===== config.mk =====
export PLATFORM = asap7
export DESIGN_NAME = outputdev_scan_flat
export DESIGN_NICKNAME = d
export VERILOG_FILES = /design/src/rtl/outputdev_scan_pkg.sv /design/src/rtl/outputdev_scan_if.sv /design/src/rtl/outputdev_scan_timer.sv /design/src/rtl/outputdev_scan.sv /design/src/flat_wrapper.sv
export SDC_FILE = /design/constraint.sdc
export NUM_CORES = 1
export LEC_CHECK = 0
export ABC_CLOCK_PERIOD_IN_PS = 520
export BUFFER_PORTS_ARGS = -buffer_cell BUFx2_ASAP7_75t_R
export CAP_MARGIN = 5
export CORE_MARGIN = 2
export CORE_UTILIZATION = 25
export CORNER = TC
export CTS_CLUSTER_SIZE = 24
export DETAILED_ROUTE_END_ITERATION = 10
export GPL_TIMING_DRIVEN = 0
export SLEW_MARGIN = 20
export SYNTH_ARGS = -nofsm -noshare
export SYNTH_HDL_FRONTEND = slang
export SYNTH_SLANG_ARGS = --single-unit
export TNS_END_PERCENT = 5

===== constraint.sdc =====
# times in ps, capacitances in fF
create_clock -name clk -period 520 [get_ports clk]
set_input_delay 130 -clock clk [delete_from_list [all_inputs] [get_ports clk]]
set_output_delay 130 -clock clk [all_outputs]
set_load 1 [all_outputs]

===== src/rtl/outputdev_scan_pkg.sv =====
// rtl/outputdev_scan_pkg.sv - register map constants and byte-merge helper for the scan output device
package outputdev_scan_pkg;

    localparam int CTRL_COMMIT_BIT = 0;
    localparam int CTRL_AUTO_BIT   = 1;
    localparam int STATUS_PEND_BIT = 0;
    localparam int STATUS_IDX_LSB  = 8;

    function automatic int ctrl_ofs(input int nch);
        return nch;
    endfunction

    function automatic int status_ofs(input int nch);
        return nch + 1;
    endfunction

    function automatic logic [31:0] byte_merge(input logic [31:0] old_v,
                                               input logic [31:0] new_v,
                                               input logic [3:0]  be);
        logic [31:0] r;
        r = old_v;
        for (int i = 0; i < 4; i++) begin
            if (be[i]) r[8*i +: 8] = new_v[8*i +: 8];
        end
        return r;
    endfunction

endpackage


===== src/rtl/outputdev_scan_if.sv =====
// rtl/outputdev_scan_if.sv - bridge-side register bus between CPU bridge and the scan output device
interface outputdev_scan_if #(
    parameter int ADDR_W = 3
);
    logic              we;
    logic [ADDR_W-1:0] addr;
    logic [31:0]       din;
    logic [3:0]        be;
    logic [31:0]       dout;

    modport master (output we, addr, din, be, input dout);
    modport slave  (input we, addr, din, be, output dout);
endinterface


===== src/rtl/outputdev_scan_timer.sv =====
// rtl/outputdev_scan_timer.sv - slot prescaler and channel index counter for the display scan
module outputdev_scan_timer #(
    parameter int NCH      = 4,
    parameter int SCAN_DIV = 50000,
    parameter int IDX_W    = 2
) (
    input  logic             clk,
    input  logic             reset,
    output logic             tick,
    output logic             wrap,
    output logic [IDX_W-1:0] idx
);
    localparam int CNT_W = $clog2(SCAN_DIV);

    logic [CNT_W-1:0] cnt_q, cnt_d;
    logic [IDX_W-1:0] idx_q, idx_d;

    assign tick = (cnt_q == CNT_W'(SCAN_DIV - 1));
    assign wrap = tick && (idx_q == IDX_W'(NCH - 1));
    assign idx  = idx_q;

    always_comb begin
        cnt_d = cnt_q + 1'b1;
        idx_d = idx_q;
        if (tick) begin
            cnt_d = '0;
            idx_d = wrap ? '0 : idx_q + 1'b1;
        end
    end

    always_ff @(posedge clk) begin
        if (reset) begin
            cnt_q <= '0;
            idx_q <= '0;
        end else begin
            cnt_q <= cnt_d;
            idx_q <= idx_d;
        end
    end
endmodule


===== src/rtl/outputdev_scan.sv =====
// rtl/outputdev_scan.sv - double-buffered channel registers driving a time-multiplexed display scan
module outputdev_scan
    import outputdev_scan_pkg::*;
#(
    parameter int NCH      = 4,
    parameter int DW       = 8,
    parameter int SCAN_DIV = 50000,
    parameter int ADDR_W   = 3
) (
    input  logic             clk,
    input  logic             reset,
    outputdev_scan_if.slave  bus,
    output logic [NCH-1:0]   ch_sel,
    output logic [DW-1:0]    ch_data,
    output logic             frame_start
);
    localparam int IDX_W = $clog2(NCH);

    logic [31:0] shadow_q [NCH];
    logic [31:0] shadow_d [NCH];
    logic [31:0] active_q [NCH];
    logic [31:0] active_d [NCH];
    logic [31:0] merged   [NCH];
    logic        pending_q, pending_d;
    logic        auto_q, auto_d;
    logic        frame_start_q, frame_start_d;
    logic        shadow_wr, ctrl_wr, frame_edge;
    logic        tick, wrap;
    logic [IDX_W-1:0] idx;

    outputdev_scan_timer #(
        .NCH      (NCH),
        .SCAN_DIV (SCAN_DIV),
        .IDX_W    (IDX_W)
    ) u_timer (
        .clk   (clk),
        .reset (reset),
        .tick  (tick),
        .wrap  (wrap),
        .idx   (idx)
    );

    for (genvar g = 0; g < NCH; g++) begin : g_merge
        assign merged[g] = byte_merge(shadow_q[g], bus.din, bus.be);
    end

    assign frame_edge = tick && wrap;
    assign ctrl_wr    = bus.we && (bus.addr == ADDR_W'(ctrl_ofs(NCH)));

    always_comb begin
        shadow_d      = shadow_q;
        active_d      = active_q;
        pending_d     = pending_q;
        auto_d        = auto_q;
        shadow_wr     = 1'b0;
        frame_start_d = frame_edge;
        for (int n = 0; n < NCH; n++) begin
            if (bus.we && (bus.addr == ADDR_W'(n))) begin
                shadow_d[n] = merged[n];
                shadow_wr   = 1'b1;
            end
        end
        // Commit uses pre-edge shadow; a request arriving on the same edge waits a frame.
        if (frame_edge && pending_q) begin
            active_d  = shadow_q;
            pending_d = 1'b0;
        end
        if (ctrl_wr) auto_d = bus.din[CTRL_AUTO_BIT];
        if ((shadow_wr && auto_q) || (ctrl_wr && bus.din[CTRL_COMMIT_BIT])) pending_d = 1'b1;
    end

    always_ff @(posedge clk) begin
        if (reset) begin
            for (int n = 0; n < NCH; n++) begin
                shadow_q[n] <= '0;
                active_q[n] <= '0;
            end
            pending_q     <= 1'b0;
            auto_q        <= 1'b0;
            frame_start_q <= 1'b0;
        end else begin
            shadow_q      <= shadow_d;
            active_q      <= active_d;
            pending_q     <= pending_d;
            auto_q        <= auto_d;
            frame_start_q <= frame_start_d;
        end
    end

    always_comb begin
        bus.dout = 32'h0;
        for (int n = 0; n < NCH; n++) begin
            if (bus.addr == ADDR_W'(n)) bus.dout = shadow_q[n];
        end
        if (bus.addr == ADDR_W'(ctrl_ofs(NCH))) begin
            bus.dout[CTRL_AUTO_BIT]   = auto_q;
            bus.dout[CTRL_COMMIT_BIT] = pending_q;
        end
        if (bus.addr == ADDR_W'(status_ofs(NCH))) begin
            bus.dout[STATUS_PEND_BIT]               = pending_q;
            bus.dout[STATUS_IDX_LSB +: IDX_W]       = idx;
        end
    end

    assign ch_sel      = NCH'(1) << idx;
    assign ch_data     = active_q[idx][DW-1:0];
    assign frame_start = frame_start_q;
endmodule

===== src/flat_wrapper.sv =====
// flat-port wrapper written by rule: the top's interface ports become plain ports
module outputdev_scan_flat import outputdev_scan_pkg::*;
#(
    parameter int NCH      = 4,
    parameter int DW       = 8,
    parameter int SCAN_DIV = 50000,
    parameter int ADDR_W   = 3
)
  (clk, reset, ch_sel, ch_data, frame_start, bus_we, bus_addr, bus_din, bus_be, bus_dout);
  outputdev_scan_if #(.ADDR_W(ADDR_W)) bus_i ();
  input  logic clk;
  input  logic reset;
  output logic [NCH-1:0] ch_sel;
  output logic [DW-1:0] ch_data;
  output logic frame_start;
  input wire logic [$bits(bus_i.we)-1:0] bus_we;
  input wire logic [$bits(bus_i.addr)-1:0] bus_addr;
  input wire logic [$bits(bus_i.din)-1:0] bus_din;
  input wire logic [$bits(bus_i.be)-1:0] bus_be;
  output wire logic [$bits(bus_i.dout)-1:0] bus_dout;
  assign bus_i.we = bus_we;
  assign bus_i.addr = bus_addr;
  assign bus_i.din = bus_din;
  assign bus_i.be = bus_be;
  assign bus_dout = bus_i.dout;
  outputdev_scan #(.NCH(NCH), .DW(DW), .SCAN_DIV(SCAN_DIV), .ADDR_W(ADDR_W)) u_core (.clk(clk), .reset(reset), .bus(bus_i), .ch_sel(ch_sel), .ch_data(ch_data), .frame_start(frame_start));
endmodule

==> reports/qor.csv, run 1 <==
metric,value,unit
hold_path_class,reg2reg,
grt_use_total,5.77,%
yosys-top-cells-count,"DFFHQNx1 (181), OA211x2 (172), NAND2x1 (150), INVx1 (130), BUFx2 (81)",
dr.pass1.iters,5,
grt_pass1_wl,4970,um
reg2regPathDepth,6,
hold_viol,0,
pwr-share-clk,48.6,%
tightest_slew,71.1,ps
drt_iter0_drc,276,
seq_power_share,45.2,%
worstSetupPathType,in2out,
p_leak,0.138,uW
irDropWorstVdd,3.17,mV
dpl.hpwl,2510,um
p_switching,217,uW
cap_violations,0,
drt-wirelength-per-cell,2.77,um
drv_slew,0,
hold_start,u_core.u_timer.cnt_q[3],
cp-start-kind,primary input,
relSlewSlack,77.8,%
syn-num-nets,984,
ys_warn_count,1,
power.share.switching,22.7,%
die_w,26.2,um
drive_above_1_share,38.7,%
crit_required,390,ps
syn_inst,942,
cp-end-kind,output pin,
power,953,uW
crit_arrival,378,ps
wl,3380,um
outcome,completed,
r2r_slack,211,ps
overflow,0,
critPathMaxFanout,10,
r2r-start,u_core.u_timer.cnt_q[0],
gp_congestion,0.566,
rsz0062_at_grt,no,
ys_ff_latch,181,
die_area,688,um2
core_area,484,um2
clock_latency,86,ps
hold_depth,2,
cts_inserted_buffers,17,
ioPinCount,87,
cts_root_buffer,BUFx8,
fmax,1970,MHz
hold_end,u_core.u_timer.cnt_q[3],
synth_top_area_share,42.7,%
area_growth_syn_to_layout,15.2,%
synth_seq_area_share,42.7,%
syn_area,123,um2
via_per_inst,7.79,
combPwrFrac,6.1,%
clockBufferDepth,2,
synth_ff_type,DFFHQNx1,
drc_errors,0,
final_util,29.4,%
power-per-cell-area,6700,nW/um2
hold_buffers,0,
synth_area_leaders,"DFFHQNx1 (43%), OA211x2 (16%), NAND2x1 (11%), BUFx2 (4.8%), INVx1 (4.6%)",
antenna_cells,0,
final_nets,1089,
clkSinkCount,181,
die_h,26.2,um
cts.clk_slew.worst_paths,13,ps
syn_avg_cell_area,0.131,um2
rr_endpoint,u_core.active_q[99],
cts_tree,built,
row_count,81,
grt_max_degree,17,
min_period,508,ps
fin_crit_sh,97.6,%
numPortBuffers,86,
ant_nets,0,
htreeDepth,4,
first_global_vias,8235,
vias,9506,
start_util,25.5,%
internal_power,736,uW
fin_skew,13.4,ps
ys_types,31,
setup_viol,0,
ys_async_sr_fraction,0,%
yosys.area.top_type,DFFHQNx1,
yosysMostFrequentCell,DFFHQNx1,
metrics by stage:
stage	worst slack, ps	area, um2	TNS [ps]	hold slack (ps)	std cells
floorplan	63.6	123	0	64.1	942
global placement	-28.3	134	-309	65.9	1190
detailed placement	-28.3	134	-306	66.2	1190
CTS	1.23	142	0	66.8	1221
global route	1.30	142	0	68.9	1221
finish	12.4	142	0	66.8	1221
registers in the layout, indices dropped and copies added (netlist names):
| signal | count |
|---|---|
| u_core.u_timer.cnt_q | 16 |
| u_core.shadow_q | 128 |
| u_core.active_q | 32 |
| u_core.frame_start | 1 |
| u_core.auto_q | 1 |
| u_core.pending_q | 1 |
| u_core.u_timer.idx | 2 |
worst max-delay path, stage by stage:
cell,delay (ps)
BUFx2,25
INVx1,29
BUFx2,42
AND3x1,48
BUFx3,38
AO221x1,38
BUFx2,23
cells in the final DEF, fill, tap and decap left out, types with 4 or more instances in the layout:
master | synthesis | final
AO221x1 | 30 | 30
AND2x2 | 11 | 11
NOR2x1 | 13 | 12
OAI21x1 | 4 | 4
DFFHQNx1 | 181 | 181
BUFx3 | 4 | 6
BUFx6f | 4 | 5
BUFx2 | 81 | 166
OR2x2 | 7 | 7
INVx1 | 130 | 130
AO32x1 | 4 | 4
OR4x1 | 17 | 17
OA211x2 | 172 | 172
OR5x1 | 33 | 33
AO21x1 | 22 | 22
INVx5 | 0 | 4
NAND2x1 | 150 | 149
OR3x1 | 18 | 18
BUFx16f | 0 | 16
AND3x1 | 16 | 16
OAI22x1 | 24 | 24
worst max-delay path by stage:
stage                 from            to  slack, ps  cells past startpoint
6_report       bus_addr[1]   bus_dout[5]         12                      7
5_1_grt        bus_addr[1]  bus_dout[25]          1                      7
4_1_cts        bus_addr[0]  bus_dout[20]          1                      9
3_5_place_dp   bus_addr[2]  bus_dout[25]        -28                      9
3_3_place_gp   bus_addr[2]  bus_dout[25]        -28                      9
2_1_floorplan  bus_addr[2]  bus_dout[14]         64                      7
cells by family (layout without fill, tap and decap cells):
family          count (synthesis)  after routing  share of synthesized area [%]
buf+inv                       220            337                           10.2
compound gates                264            264                           26.0
xor+xnor                        4              4                          0.519
flops                         181            181                           42.7
simple gates                  273            273                           20.6
cell type report:
class | instances | area (um2)
sequential | 181 | 52.8
multi-input combinational | 541 | 58.2
buffer | 90 | 7.06
timing repair buffer | 86 | 6.27
clock buffer | 24 | 6.85
fill | 2159 | 342
tap | 162 | 4.72
inverter | 130 | 5.69
clock inverter | 7 | 0.671
what timing repair did:
action / in CTS / in global routing
cloned: 0 / 0
gates resized for setup: 4 / 3
endpoints found under the setup margin: 18 / 19
setup buffers: 0 / 0
per-layer routing:
metal / vias to the layer above / GRT usage (%) / wire, um / share of wire [%]
M6: 0 / 0 / 0 / 0
M1: 3548 / - / - / -
M5: 0 / 1.63 / 117 / 3.5
M2: 5310 / 13.9 / 1410 / 42
M7: - / 0 / 0 / 0
M3: 580 / 10.5 / 1500 / 44
M4: 68 / 2.21 / 357 / 11
power by group through the flow:
stage | registers [uW] | logic (uW) | clock network [uW]
2_1_floorplan | 443 | 37.9 | 0
3_3_place_gp | 443 | 57.6 | 0
3_5_place_dp | 443 | 57.8 | 0
4_1_cts | 432 | 58.4 | 466
5_1_grt | 431 | 61.6 | 480
6_report | 431 | 58.4 | 464
Note: power is estimated with default switching activity, not from simulation.
==> inputs of run 2 (changes only) <==
Settings changed: MAX_ROUTING_LAYER from default to M5.
==> run 2 against run 1 <==
Total power increased by 0.18%. Cell area unchanged. Worst setup slack improved by 1.1 ps. Core utilization unchanged. Via count decreased by 0.73%. Critical path depth unchanged. Clock power about the same. Sequential power about the same. Largest cell class unchanged.
==> reports/qor.csv, run 2 (synthesis gave the netlist of run 1 again) <==
metric,value,unit,change
power-per-cell-area,6710,nW/um2,was 6700 nW/um2
regMostFlops,u_core.shadow_q,,unchanged
cp-end-kind,output pin,,unchanged
clockBufferDepth,2,,unchanged
fin_skew,14.2,ps,was 13.4 ps
die_area,688,um2,unchanged
worstSetupPathType,in2out,,unchanged
layout_commonest_cell,DFFHQNx1,,unchanged
numPortBuffers,86,,unchanged
grt_pass1_wl,4980,um,was 4970 um
m3_length,1510,um,was 1500 um
drt-wirelength-per-cell,2.78,um,was 2.77 um
ioPinCount,87,,unchanged
dpl.hpwl,2510,um,unchanged
cap_violations,0,,unchanged
drive_above_1_share,38.7,%,unchanged
overflow,0,,unchanged
drv_slew,0,,unchanged
grt_use_total,7.51,%,was 5.77%
vias,9437,,was 9506
dr.pass1.iters,4,,was 5
setup_viol,0,,unchanged
first_global_vias,8211,,was 8235
cts_inserted_buffers,17,,unchanged
clkSinkCount,181,,unchanged
final_nets,1089,,unchanged
min_period,506,ps,was 508 ps
hold_viol,0,,unchanged
relSlewSlack,77.6,%,was 77.8%
gp_congestion,0.627,,was 0.566
tightest_slew,71.6,ps,was 71.1 ps
grt_max_degree,17,,unchanged
wl,3390,um,was 3380 um
via_per_inst,7.73,,was 7.79
fin_area,142,um2,unchanged
cp-start-kind,primary input,,unchanged
cts_root_buffer,BUFx8,,unchanged
start_util,25.5,%,unchanged
irDropWorstVdd,3.16,mV,was 3.17 mV
drt_iter0_drc,275,,was 276
drt-m2-wl,1460,um,was 1410 um
post-cts-setup-buffers,0,,unchanged
fin_crit_sh,97.4,%,was 97.6%
cts_tree,built,,unchanged
outcome,completed,,unchanged
die_w,26.2,um,unchanged
critPathMaxFanout,10,,unchanged
dpl_cell_area,134,um2,unchanged
rsz0062_at_grt,no,,unchanged
antenna_cells,0,,unchanged
crit_required,390,ps,about the same
ant_nets,0,,unchanged
hold_path_class,reg2reg,,unchanged
reg_top3,"u_core.shadow_q x128, u_core.active_q x32, u_core.u_timer.cnt_q x16",,unchanged
area_growth_syn_to_layout,15.2,%,unchanged
hold_ws,66.7,ps,was 66.8 ps
fin_tns_setup,0,ps,unchanged
fmax,1970,MHz,about the same
row_count,81,,unchanged
clock_latency,86,ps,about the same
die_h,26.2,um,unchanged
cts.clk_slew.worst_paths,13,ps,about the same
core_area,484,um2,unchanged
crit_arrival,376,ps,was 378 ps
wl_m4,314,um,was 357 um
htreeDepth,4,,unchanged
final_cell_mix,"DFFHQNx1 (181), OA211x2 (172), BUFx2 (166)",,unchanged
fillerInstances,2159,,unchanged
drc_errors,0,,unchanged
p_leak,0.138,uW,unchanged
largest_register_ffs,128,,unchanged
-- run 2: cell counts in the layout (fill, tap and decap cells not counted) --
Identical to the previous run, type by type.
-- run 2: final cells by class --
type	count	area [um2]	share of cell area (%)
Clock buffer	24	6.85	4.82
Tap cell	162	4.72	3.32
Multi-Input combinational cell	541	58.2	40.9
Sequential cell	181	52.8	37.1
Inverter	130	5.69	4.00
Clock inverter	7	0.671	0.472
Buffer	90	7.06	4.96
Timing Repair Buffer	86	6.27	4.41
-- run 2: what timing repair did --
item	CTS	global route
setup endpoints to repair	18	19
hold buffers	0	0
gates resized for setup	4	3
pin swaps	0	0
-- run 2: stage by stage --
step                      instances  total power [uW]  setup WS [ps]  util [%]
after floorplan                 942               481           63.6         -
after CTS                      1221               956           1.16      29.4
after global routing           1221               972           1.33      29.4
final                          1221               955           13.6      29.4
after global placement         1190               501          -28.4      27.8
after detailed placement       1190               501          -28.4      27.8
-- run 2: final timing paths --
check,startpoint,endpoint,slack [ps],cells past startpoint
worst min-delay path,u_core.u_timer.cnt_q[3],u_core.u_timer.cnt_q[3],67,2
worst max-delay path,bus_addr[1],bus_dout[5],14,7
worst max register to register,u_core.u_timer.cnt_q[0],u_core.active_q[32],210,6
worst min register to register,u_core.u_timer.cnt_q[3],u_core.u_timer.cnt_q[3],67,2
-- run 2: power breakdown --
| group | internal (uW) | switching [uW] |
|---|---|---|
| registers | 425 | 5.84 |
| logic | 24.6 | 33.8 |
| clock network | 286 | 179 |
-- run 2: layer usage --
layer  track usage [%]  share of wire [%]  vias to the layer above
M6                   -                  0                        0
M1                   -                  -                     3548
M3                10.6                 44                      544
M5                1.61                3.5                        0
M7                   -                  0                        -
M4                2.04                9.3                       66
M2                14.1                 43                     5279
-- run 2: critical path, stage by stage --
cell and delay (ps):
BUFx2 25, INVx1 28, BUFx2 42, AND3x1 48
BUFx3 38, AO221x1 37, BUFx2 23
==> inputs of run 3 (changes only) <==
Settings changed: ABC_CLOCK_PERIOD_IN_PS 520 to 620, CTS_BUF_LIST from default to BUFx2_ASAP7_75t_R BUFx4_ASAP7_75t_R BUFx8_ASAP7_75t_R, PLACE_DENSITY_LB_ADDON from default to 0.3.
Clock period 520 ps to 620 ps, I/O delays scaled along.
==> run 3 against run 2 <==
Final cell count about the same. Register-to-register slack improved by 100 ps. Clock power decreased by 46%. Global-route usage increased by 0.11 points. Largest cell class unchanged. Clock-buffer cell count decreased by 3. Cell area decreased by 2.2%. Die area unchanged. Worst setup slack improved by 6.0 ps. Routed wire length increased by 2.0%. Largest power group is now registers. Core utilization decreased by 0.63 points. Critical path depth increased by 2.
==> reports/qor.csv, run 3 (synthesis gave the netlist of run 1 again) <==
metric,value,unit,change
outcome,completed,,unchanged
wl,3460,um,was 3390 um
clockBufferDepth,2,,unchanged
grt_pass1_wl,4990,um,was 4980 um
post-cts-setup-buffers,0,,unchanged
first_global_vias,8019,,was 8211
irDropWorstVdd,1.30,mV,was 3.16 mV
layout_commonest_cell,DFFHQNx1,,unchanged
rsz0062_at_grt,no,,unchanged
min_period,600,ps,
via_per_inst,7.67,,was 7.73
cts_inserted_buffers,17,,unchanged
fin_skew,4.56,ps,was 14.2 ps
drive_above_1_share,38.6,%,was 38.7%
dpl.hpwl,2550,um,was 2510 um
drv_slew,0,,unchanged
seq_power_share,54.6,%,was 45.1%
reg_top3,"u_core.shadow_q x128, u_core.active_q x32, u_core.u_timer.cnt_q x16",,unchanged
gp_congestion,0.615,,was 0.627
cap_violations,0,,unchanged
hold_path_class,reg2reg,,unchanged
overflow,0,,unchanged
start_util,25.5,%,unchanged
cts_tree,built,,unchanged
clkSinkCount,181,,unchanged
final_nets,1089,,unchanged
htreeDepth,4,,unchanged
grt_max_degree,17,,unchanged
dr.pass1.iters,4,,unchanged
crit_arrival,445,ps,was 376 ps
internal_power,492,uW,was 736 uW
die_w,26.2,um,unchanged
final_cell_mix,"DFFHQNx1 (181), OA211x2 (172), BUFx2 (168)",,"was DFFHQNx1 (181), OA211x2 (172), BUFx2 (166)"
crit_required,465,ps,was 390 ps
setup_viol,0,,unchanged
post_cts_resized,0,,was 4
fillerInstances,2145,,was 2159
grt_use_total,7.62,%,was 7.51%
die_h,26.2,um,unchanged
power-per-cell-area,4720,nW/um2,was 6710 nW/um2
relSlewSlack,72.0,%,was 77.6%
area_growth_syn_to_layout,12.7,%,was 15.2%
fin_cells,1222,,was 1221
critPathLaunch,bus_addr[2],,was bus_addr[1]
drt_iter0_drc,292,,was 275
r2r-start,u_core.u_timer.cnt_q[0],,unchanged
fmax,1670,MHz,
fin_crit_sh,96.8,%,
cts_root_buffer,BUFx8,,unchanged
drc_errors,0,,unchanged
regMostFlops,u_core.shadow_q,,unchanged
power.share.switching,25.0,%,was 22.9%
cp-end-kind,output pin,,unchanged
core_area,484,um2,unchanged
antenna_cells,0,,unchanged
hold_start,u_core.u_timer.cnt_q[3],,unchanged
p_switching,164,uW,was 218 uW
cp-start-kind,primary input,,unchanged
largest_register_ffs,128,,unchanged
row_count,81,,unchanged
worstSetupPathType,in2out,,unchanged
critPathMaxFanout,10,,unchanged
hold_viol,0,,unchanged
ioPinCount,87,,unchanged
p_leak,0.132,uW,was 0.138 uW
die_area,688,um2,unchanged
fin_tns_setup,0,ps,unchanged
hold_buffers,0,,unchanged
cts.clk_slew.worst_paths,19,ps,was 13 ps
numPortBuffers,86,,unchanged
tightest_slew,89.6,ps,was 71.6 ps
pwr-share-clk,38.0,%,was 48.7%
clock_latency,67,ps,was 86 ps
combPwrFrac,7.4,%,was 6.1%
vias,9370,,was 9437
ant_nets,0,,unchanged
drt-wirelength-per-cell,2.83,um,was 2.78 um
placed_cells,1190,,unchanged
## run 3: metal layers
layer	global-route usage, %	vias up	wire length (um)
M3	10.1	460	1480
M2	14.6	5294	1550
M5	1.75	0	124
M1	-	3549	-
M6	-	0	0
M4	2.33	67	304
M7	-	-	0
## run 3: power groups by stage
stage          Sequential, uW  Combinational, uW  Clock (uW)
2_1_floorplan             371               31.8           0
3_3_place_gp              372               48.8           0
3_5_place_dp              372               48.9           0
4_1_cts                   359               49.1         251
5_1_grt                   358               51.7         262
6_report                  358               48.8         249
## run 3: worst paths after layout
path	end	slack, ps	depth (start not counted)
setup / recovery	bus_dout[25]	20	9
setup reg to reg	u_core.active_q[98]	313	6
hold / removal	u_core.u_timer.cnt_q[3]	68	2
hold reg to reg	u_core.u_timer.cnt_q[3]	68	2
## run 3: stage by stage
stage | cell area (um2) | util, % | setup WS, ps | total power, uW | hold WS [ps]
finish | 139 | 28.7 | 19.5 | 656 | 67.5
global route | 139 | 28.7 | 7.79 | 672 | 71.3
global placement | 134 | 27.8 | 17.3 | 421 | 66.2
CTS | 139 | 28.7 | 18.1 | 659 | 67.9
detailed placement | 134 | 27.8 | 18.3 | 421 | 67.5
floorplan | 123 | - | 114 | 403 | 64.1
## run 3: area by class of cell
class | count | area [um2] | share of cell area, %
Multi-Input combinational cell | 541 | 58.1 | 41.7
Clock inverter | 11 | 1.11 | 0.796
Clock buffer | 21 | 3.57 | 2.57
Timing Repair Buffer | 86 | 6.27 | 4.50
Inverter | 130 | 5.69 | 4.09
Tap cell | 162 | 4.72 | 3.39
Sequential cell | 181 | 52.8 | 37.9
Buffer | 90 | 6.95 | 5.00
## run 3: critical path, stage by stage
cell and delay, ps:
BUFx2 17, BUFx3 27, BUFx6f 25, NOR2x1 30, NAND2x1 57, BUFx4f 48, OAI22x1 17, AO221x1 38
BUFx2 24
